`config.mk`:
```
export PLATFORM = ihp-sg13g2
export DESIGN_NAME = clk_div_prog
export DESIGN_NICKNAME = d
export VERILOG_FILES = /design/src/rtl/clk_div_prog.sv
export SDC_FILE = /design/constraint.sdc
export NUM_CORES = 1
export LEC_CHECK = 0
export BUFFER_PORTS_ARGS = -buffer_cell sg13g2_buf_4
export CAP_MARGIN = 10
export CORE_ASPECT_RATIO = 1.25
export CORE_MARGIN = 24
export CORE_UTILIZATION = 63
export DETAILED_ROUTE_END_ITERATION = 16
export GPL_ROUTABILITY_DRIVEN = 1
export PLACE_DENSITY = 0.83
export REMOVE_ABC_BUFFERS = 1
export SLEW_MARGIN = 15
export SYNTH_ARGS = -nofsm -noshare
export SYNTH_HDL_FRONTEND = slang
export SYNTH_SLANG_ARGS = --single-unit
```
`constraint.sdc`:
```
create_clock -name clk_in -period 2.75 [get_ports clk_in]
set_input_delay 0.1375 -clock clk_in [delete_from_list [all_inputs] [get_ports clk_in]]
set_output_delay 0.1375 -clock clk_in [all_outputs]
set_load 0.02 [all_outputs]
```
`src/rtl/clk_div_prog.sv`:
```
// clk_div_prog: programmable clock-enable generator.
// From clk_in it derives a one-cycle tick strobe and a near-50% square wave
// div_frec, both at clk_in/N. A new N can be loaded at run time. It is held
// pending and takes effect only at a period boundary, so no period is
// truncated or stretched.
module clk_div_prog #(
  parameter int WIDTH       = 16,
  parameter int DEFAULT_DIV = 50000
) (
  input  logic             clk_in,
  input  logic             reset,
  input  logic             en,
  input  logic             sync_clr,
  input  logic             div_load,
  input  logic [WIDTH-1:0] div_value,
  output logic             div_pending,
  output logic             tick,
  output logic             div_frec
);

  localparam logic [WIDTH-1:0] LP_DEFAULT_DIV = WIDTH'(DEFAULT_DIV);
  localparam logic [WIDTH-1:0] LP_ONE         = WIDTH'(1);
  localparam logic [WIDTH-1:0] LP_TWO         = WIDTH'(2);

  logic [WIDTH-1:0] r_active_div;
  logic [WIDTH-1:0] r_pending_div;
  logic             r_pending;
  logic [WIDTH-1:0] r_count;
  logic             r_tick;
  logic             r_frec;

  logic             w_run;
  logic             w_last;
  logic             w_wrap;
  logic [WIDTH-1:0] w_count_next;
  logic [WIDTH-1:0] w_low_len;
  logic             w_frec_next;

  // Divisors 0 and 1 do not count: 0 stops the divider, 1 passes en through.
  assign w_run        = (r_active_div >= LP_TWO);
  assign w_last       = (r_count == (r_active_div - LP_ONE));
  assign w_wrap       = en & w_last & w_run;
  assign w_count_next = w_wrap ? '0 : (r_count + LP_ONE);
  // The low phase gets the extra cycle for odd N: L = N - floor(N/2).
  assign w_low_len    = r_active_div - (r_active_div >> 1);
  assign w_frec_next  = (w_count_next >= w_low_len);

  // Divisor load/apply: a load coinciding with a boundary is applied directly;
  // otherwise it waits in pending_div (last load wins) until the next boundary.
  always_ff @(posedge clk_in) begin
    if (reset) begin
      r_active_div <= LP_DEFAULT_DIV;
      r_pending    <= 1'b0;
    end else if (div_load && (w_wrap || sync_clr)) begin
      r_active_div <= div_value;
      r_pending    <= 1'b0;
    end else if (div_load) begin
      r_pending_div <= div_value;
      r_pending     <= 1'b1;
    end else if (r_pending && (w_wrap || sync_clr || !w_run)) begin
      r_active_div <= r_pending_div;
      r_pending    <= 1'b0;
    end
  end

  // Period counter with registered tick and square-wave outputs.
  always_ff @(posedge clk_in) begin
    if (reset) begin
      r_count <= '0;
      r_tick  <= 1'b0;
      r_frec  <= 1'b0;
    end else if (sync_clr) begin
      r_count <= '0;
      r_tick  <= 1'b0;
      r_frec  <= 1'b0;
    end else if (!w_run) begin
      r_count <= '0;
      r_tick  <= en & (r_active_div == LP_ONE);
      r_frec  <= 1'b0;
    end else if (en) begin
      r_count <= w_count_next;
      r_tick  <= w_wrap;
      r_frec  <= w_frec_next;
    end else begin
      r_tick  <= 1'b0;
    end
  end

  assign div_pending = r_pending;
  assign tick        = r_tick;
  assign div_frec    = r_frec;

endmodule

```
Word-level counts from Yosys, hierarchy flattened
Index checks and enable logic that the tools add are counted.
{"block": "op_classes", "n_addsub": 3, "magnitude_cmp": 2, "n_eq_ne": 3, "muxes": 8, "n_bitwise": 6, "reduce_logical": 12}
{"op": "2-to-1 mux 16 bit", "count": 4}
{"op": "adder 16 x 1 -> 16 bit, second input constant", "count": 1}
{"op": "== test 16 x 1 -> 1 bit, second input constant", "count": 1}
{"op": "== test 16 bit", "count": 1}
{"op": ">= comparator 16 bit", "count": 1}
{"op": ">= comparator 16 x 2 -> 1 bit, second input constant", "count": 1}
{"op": "subtractor 16 x 1 -> 16 bit, second input constant", "count": 1}
{"op": "subtractor 16 x 15 -> 16 bit", "count": 1}
{"op": "2-to-1 mux 1 bit", "count": 4}
{"op": "nonzero test 2 bit", "count": 2}
{"op": "OR reduction 2 bit", "count": 2}
{"op": "AND 1 bit", "count": 3}
{"op": "inverter 1 bit", "count": 3}
{"op": "AND reduction 3 bit", "count": 1}
{"op": "OR reduction 3 bit", "count": 1}
{"op": "logical AND 1 bit", "count": 2}
{"op": "logical OR 1 bit", "count": 2}
{"op": "!= test 2 x 1 -> 1 bit, second input constant", "count": 1}
{"op": "AND reduction 2 bit", "count": 1}
{"op": "logical NOT 1 bit", "count": 1}
{"block": "word_totals", "regBits": 51, "input_bits": 21, "output_inout_bits": 3, "elab_cells": 40}

Depth between registers and ports, before layout
Gate-level depths: netlist (run 1).
{"block": "depth", "ltp_word": 10, "mapped_depth": 13, "depth_no_buf": 9}

Worst setup path before layout (run 1)
Ideal clock, no wire load.
{"block": "synth_path", "kind": "reg2reg", "startpoint": "reg r_active_div[3]", "endpoint": "reg r_frec, in the netlist div_frec", "setup_time_ns": 0.127, "arrival_time_ns": 1.816, "required_time_ns": 2.623, "setup_slack_ns": 0.807, "path_stages_with_launch": 12, "path_buffers": 3, "synth_period_minus_slack_ns": 1.943, "path_cell_list": "dfrbpq_1 buf_2 nor3_1 buf_2 nand4_1 mux2_1 nand4_1 nor4_2 buf_2 mux2_1 or3_1 a22oi_1"}
{"block": "synth_between", "elab_chain_cells": 6, "elab_cells_between_ends": 10, "classes_between": "2 x add/sub; 2 x order compare; 1 x eq/ne; 1 x mux; 3 x bitwise; 1 x reduce/logical"}
{"element": "from (decl)", "line": "25", "text": "logic [WIDTH-1:0] r_active_div;"}
{"element": "from (signal assigned)", "line": "55", "text": "r_active_div <= div_value;"}
{"element": "from (signal assigned)", "line": "61", "text": "r_active_div <= r_pending_div;"}
{"element": "subtractor 16 x 1 -> 16 bit", "line": "41", "text": "assign w_last = (r_count == (r_active_div - LP_ONE));"}
{"element": "== test 16 bit", "line": "41"}
{"element": "AND 1 bit (2 in series)", "line": "42", "text": "assign w_wrap = en & w_last & w_run;"}
{"element": "2-to-1 mux 16 bit", "line": "43", "text": "assign w_count_next = w_wrap ? '0 : (r_count + LP_ONE);"}
{"element": ">= comparator 16 bit", "line": "46", "text": "assign w_frec_next = (w_count_next >= w_low_len);"}
{"element": "to (signal assigned)", "line": "83", "text": "r_frec <= w_frec_next;"}
{"element": "to (decl)", "line": "30", "text": "logic r_frec;"}
Several ways; a longest one is shown, not always the timed one.
A chain may end at the register's enable or synchronous reset.

Worst setup path in the final report (run 1)
{"block": "layout_path", "startpoint": "reg r_active_div[2]", "endpoint": "reg r_frec, in the netlist div_frec"}
Same word-level chain as after synthesis.

==> metrics, run 1 <==
status=finished clean; vias in the first global route=4,380; Synth Register Bits=51; TritonCTS clock tree=done; PortBufs=23; critical path startpoint category=flip-flop; drt drc=0; routed len/inst=23.3 um; antenna-violating nets left=0; Num CTS Buffers=9; Power Density=183 mW/mm2; antenna violations before repair=0; Layout Skew=0.0110 ns; worst hold path cell count=2; CP max FO=7; Layout Area Growth over Synthesis=8.65%; initial core utilization=65.0%; critical path data required time=2.86 ns; fin crit share=92.3%; Synth cell types=33; part of the Yosys area used for sequential elements=30.1%; cts hold-fix bufs=0; relative slew slack=81.6%; Die Wd=151 um; post-synth top area cell=dfrbpq_1; slowest cell delay on critical path=0.33 ns; Area contributors post-synth=dfrbpq_1 (30%), mux2_1 (9.4%), o21ai_1 (6.7%), a21oi_1 (5.0%), buf_1 (4.6%); DR vias/cell=6.60; worst reg2reg path startpoint=r_active_div[2]$_SDFFE_PP0P_; RSZ-0062 raised after global routing=no; Inserted Diodes=0; number of fillers in the final layout=639; total length of routed wires=16.3 mm; CTS resizes=0; yosys warns=1; Clock Latency Late Sink=0.24 ns; CP max stage cell=nor3_1; Worst Reg2Reg Path Length in Cells=13; crit end category=flip-flop; max frequency=0.394 GHz; max-cap violations=0; CP top delay family=simple AND/OR/NAND/NOR gates; core footprint=0.0128 mm2; Post-CTS Setup Bufs=0; HP Start=sync_clr; total die area=0.0265 mm2; Lkg Pwr=277 nW; worst slew pin tran=0.461 ns; Synth Flop Type=dfrbpq_1; num ports=24; Hold Crit Endpoint=div_pending$_SDFFE_PP0P_; First DRT Iteration DRCs=514; die height=176 um; crit-path cells=nor3_1, buf_1, nand4_1, xnor2_1, a221oi_1, nor4_2, buf_1, buf_1, buf_1, nor2b_1, nor2_1, nand3b_1, a22oi_1; top-count cell post-synth=o21ai_1; Metal2 WL=8.61 mm; cell mode on critical path=buf_1; H-tree depth=3; Tmin final=2.54 ns; num rows=33; Setup CP Type=reg -> reg; Pwr Total=1.65 mW; Arr. time, crit path=2.65 ns; Syn Inst Count=621; gr usage total=8.62%; CTS Root Cell=buf_4; FF-to-FF setup slack=0.21 ns; Mean Syn Cell Area=13.3 um2; DR vias=4,617; VDD IR max=0.00418 V; GRT Residual Overflow=0; wire length on Metal3=6.62 mm; tap cells=0; Hold Violations, Final=0; pin count of the biggest net entering global routing=9; min-delay worst type=in -> reg; fraction of layout cells with a size suffix above 1=6.00%; GPL Wtd Cong=0.491; setup TNS=0 ns; Clock transition at path regs=0.06 ns; CTS max path bufs=2; Netlist Area Pre-Place=0.00829 mm2; max-fanout violation count=0; Critical path buffers and inverters=4; CTS Sinks=51; # setup viols final=0; area fraction of the dominant cell type after synthesis=30.1%; first-pass GRT wire length=26.9 mm; WL Metal4=1.05 mm; fin nets=718; Slew Limit Fails=0; Detail Placement HPWL=13.0 mm; Post-synth top cells=o21ai_1 (61), buf_1 (52), dfrbpq_1 (51), nor2_1 (51), a21oi_1 (46); Initial DRT Pass Iterations=5; reg-to-reg endpoint=div_frec$_SDFFE_PP0P_
-- cell type report --
class | count | area (um2) | share of cell area (%)
multi-input cells | 482 | 5100 | 56.7
flip-flops and latches | 51 | 2500 | 27.7
inverters | 19 | 103 | 1.15
tie cells | 51 | 370 | 4.11
clock inverters | 5 | 27.2 | 0.302
clock buffers | 9 | 131 | 1.45
repair buffers | 83 | 773 | 8.58
-- cells by family (layout without fill, tap and decap cells) --
group | count (synthesis) | in the layout | share of synthesized area [%]
and+or+nand+nor | 265 | 265 | 29.5
AOI/OAI and AO/OA | 145 | 145 | 17.5
buffers and inverters | 87 | 116 | 8.30
DFF | 51 | 51 | 30.1
muxes | 43 | 43 | 9.41
xor gates and xnor gates | 29 | 29 | 5.08
other | 1 | 51 | 0.0876
-- layout by cell type, fill, tap and decap left out, types with 7 or more instances in the layout --
cell type | synthesis | routed
inv_1 | 19 | 24
nor3_1 | 34 | 33
buf_1 | 52 | 58
tiehi | 1 | 51
dfrbpq_1 | 51 | 51
xor2_1 | 14 | 14
nand3_1 | 22 | 22
o21ai_1 | 61 | 61
nand4_1 | 16 | 16
a21oi_1 | 46 | 46
and2_1 | 15 | 15
buf_4 | 6 | 32
nand2b_1 | 12 | 12
nor2_1 | 51 | 51
a22oi_1 | 17 | 17
or2_1 | 12 | 12
xnor2_1 | 15 | 15
mux2_1 | 43 | 43
and3_1 | 7 | 7
nor4_1 | 14 | 14
nand2_1 | 42 | 42
nor2b_1 | 20 | 20
a221oi_1 | 16 | 16
-- metal layers --
metal | global-route usage [%] | share of wire, % | up-vias
Metal1 | - | - | 2328
Metal2 | 22.8 | 53 | 2071
Metal3 | 12.4 | 41 | 218
Metal4 | 0.342 | 6.4 | 0
Metal5 | 0 | 0 | -
-- stage by stage --
step / instance area, um2 / worst slack, ns / util [%] / hold slack, ns / instances
detailed placement: 8840 / 0.246 / 69.3 / 0.302 / 686
global route: 9010 / 0.00942 / 70.6 / 0.0435 / 700
CTS: 9000 / 0.193 / 70.6 / 0.0506 / 700
floorplan: 8070 / -0.383 / - / 0.190 / 603
finish: 9010 / 0.211 / 70.6 / 0.0664 / 700
global placement: 8840 / 0.380 / 69.3 / 0.301 / 686
-- power breakdown --
part	internal, mW	total [mW]	switching [mW]
Sequential	1.07	1.10	0.0309
Clock	0.126	0.299	0.173
Combinational	0.121	0.253	0.131
Total	1.31	1.65	0.335
-- flip-flops by register name (all words and copies together) (netlist names) --
signal         count
r_active_div      16
r_count           16
r_pending_div     16
div_frec           1
div_pending        1
tick               1
-- how the worst max path moves through the flow --
stage	slack, ns	to	from	cells past startpoint
3_5_place_dp	0.25	r_active_div[15]$_SDFFE_PP1P_	r_active_div[2]$_SDFFE_PP0P_	11
4_1_cts	0.19	r_active_div[14]$_SDFFE_PP1P_	r_active_div[2]$_SDFFE_PP0P_	11
3_3_place_gp	0.38	r_active_div[14]$_SDFFE_PP1P_	r_active_div[2]$_SDFFE_PP0P_	11
2_1_floorplan	-0.38	r_active_div[14]$_SDFFE_PP1P_	r_active_div[2]$_SDFFE_PP0P_	9
6_report	0.21	div_frec$_SDFFE_PP0P_	r_active_div[2]$_SDFFE_PP0P_	13
5_1_grt	0.009	div_frec$_SDFFE_PP0P_	r_active_div[2]$_SDFFE_PP0P_	13
No activity file was read; power rests on OpenSTA's default activity.
==> inputs of run 2 (changes only) <==
- CORE_ASPECT_RATIO: 1.25 -> default
==> run 2 against run 1 <==
  * Core utilization rose by 1.3 points
  * Highest routed layer unchanged
  * Global-route usage fell by 0.22 points
  * Routed wire length rose by 0.31%
  * Largest power group unchanged
==> metrics, run 2 (same netlist as run 1, synthesis figures left out) <==
Placement Setup Slack=0.312 ns (+0.0659 ns); antenna-violating nets left=0 (unchanged); PortBufs=23 (unchanged); FF-to-FF setup slack=0.25 ns (+0.04 ns); max-fanout violation count=0 (unchanged); First DRT Iteration DRCs=409 (-20%); drt drc=0 (unchanged); gr usage total=8.40% (-0.22 points); Post-DP Area=0.00885 mm2 (about the same); Post-CTS Setup Bufs=0 (unchanged); Pwr Total=1.65 mW (about the same); worst hold path cell count=2 (unchanged); die height=163 um (-7.7%); worst slew pin tran=0.458 ns (-0.00208 ns); RSZ-0062 raised after global routing=no; status=finished clean; DR vias=4,699 (+1.8%); critical path data required time=2.87 ns (about the same); antenna violations before repair=0 (unchanged); HP Start=sync_clr; Tmin final=2.50 ns (-0.0431 ns); CTS resizes=0 (unchanged); setup TNS=0 ns (unchanged); tap cells=0 (unchanged); routed len/inst=23.3 um (+0.16%); Layout Skew=0.0122 ns (+0.00128 ns); WL Metal4=1.02 mm (-2.8%); reg-to-reg endpoint=div_frec$_SDFFE_PP0P_; CTS Sinks=51 (unchanged); DR vias/cell=6.70 (+1.6%); Slew Limit Fails=0 (unchanged); Hold Violations, Final=0 (unchanged); Largest regs=r_active_div: 16 flops, r_count: 16 flops, r_pending_div: 16 flops; critical path startpoint category=flip-flop; num ports=24 (unchanged); fin nets=719 (+0.14%); Initial DRT Pass Iterations=4 (-1); VDD IR max=0.00250 V (-40%); crit path launch=r_active_div[4]$_SDFFE_PP1P_; Setup CP Type=reg -> reg; Metal2 WL=7.76 mm (-9.8%); core footprint=0.0125 mm2 (-1.8%); Worst Reg2Reg Path Length in Cells=12 (-1); final instance area=0.00900 mm2 (about the same); crit end category=flip-flop; total length of routed wires=16.3 mm (+0.31%); CTS Root Cell=buf_4; H-tree depth=3 (unchanged); CP max FO=8 (+1); min-delay worst type=in -> reg; placed cells=687 (+0.15%); Clock Latency Late Sink=0.24 ns (about the same); CTS max path bufs=2 (unchanged); first-pass GRT wire length=26.5 mm (-1.4%); Lkg Pwr=263 nW (-5.0%); total die area=0.0265 mm2 (-0.26%); vias in the first global route=4,486 (+2.4%); worst reg2reg path startpoint=r_active_div[4]$_SDFFE_PP1P_; Die Wd=163 um (+8.0%); wire length on Metal3=7.54 mm (+14%); most frequent cells in the layout=o21ai_1 (61), buf_1 (60), nor2_1 (51), dfrbpq_1 (51), tiehi (51); initial core utilization=66.2% (+1.2 points); fin crit share=90.8% (-1.6 points); Detail Placement HPWL=12.9 mm (-1.3%); num rows=29 (-12%); Arr. time, crit path=2.61 ns (-0.04 ns); Layout Area Growth over Synthesis=8.62% (about the same); # setup viols final=0 (unchanged); Power Density=183 mW/mm2 (about the same); Layout Cells excl Fill=701 (+0.14%); Clock transition at path regs=0.06 ns (about the same); commonest non-fill, non-tap cell in the layout=o21ai_1; GPL Wtd Cong=0.488 (-0.63%); cts hold-fix bufs=0 (unchanged); relative slew slack=81.7% (+0.083 points); max frequency=0.401 GHz (+1.7%); max-cap violations=0 (unchanged); pin count of the biggest net entering global routing=9 (unchanged); GRT Residual Overflow=0 (unchanged); fraction of layout cells with a size suffix above 1=5.71% (-0.29 points); TritonCTS clock tree=done; Final WS setup=0.254 ns (+0.0431 ns); Hold Crit Endpoint=div_pending$_SDFFE_PP0P_; Inserted Diodes=0 (unchanged); Num CTS Buffers=9 (unchanged)
==> run 2: cell count changes in the layout (fill, tap and decap cells not counted), sizes merged <==
cell	previous run	this run
buf	92	93
==> run 2: metal layers <==
metal | global-route usage (%) | part of all wire, %
Metal5 | 0 | 0
Metal4 | 0.344 | 6.2
Metal3 | 13.6 | 46
Metal2 | 20.4 | 48
==> run 2: worst max path at each step <==
stage | to | depth (start not counted)
2_1_floorplan | r_active_div[14]$_SDFFE_PP1P_ | 9
3_3_place_gp | div_frec$_SDFFE_PP0P_ | 12
3_5_place_dp | div_frec$_SDFFE_PP0P_ | 12
4_1_cts | div_frec$_SDFFE_PP0P_ | 12
5_1_grt | div_frec$_SDFFE_PP0P_ | 12
6_report | div_frec$_SDFFE_PP0P_ | 12
==> run 2: layout make-up <==
class                      instances  area (um2)
clock buffer                       9         131
clock inverter                     5        27.2
fill                             602        3520
inverter                          19         103
multi-input combinational        482        5100
sequential                        51        2500
tie                               51         370
timing repair buffer              84         778
==> run 2: critical path, cell delays in order (launching register included) <==
cell      delay, ns
dfrbpq_1       0.24
nor3_1         0.32
buf_1          0.20
nand4_1        0.20
xnor2_1        0.15
a221oi_1       0.24
nor4_2         0.09
buf_1          0.14
buf_1          0.17
nand2b_1       0.16
nor4_1         0.24
a221oi_1       0.14
a22oi_1        0.10
==> run 2: stage by stage <==
stage	utilization [%]	hold WS, ns
finish	71.9	0.0611
global placement	70.6	0.302
floorplan	-	0.190
global route	71.9	0.0352
CTS	71.9	0.0447
detailed placement	70.6	0.301
==> run 2: where the power goes <==
group	internal (mW)	switching, mW
Clock	0.127	0.177
Combinational	0.121	0.129
Sequential	1.06	0.0305
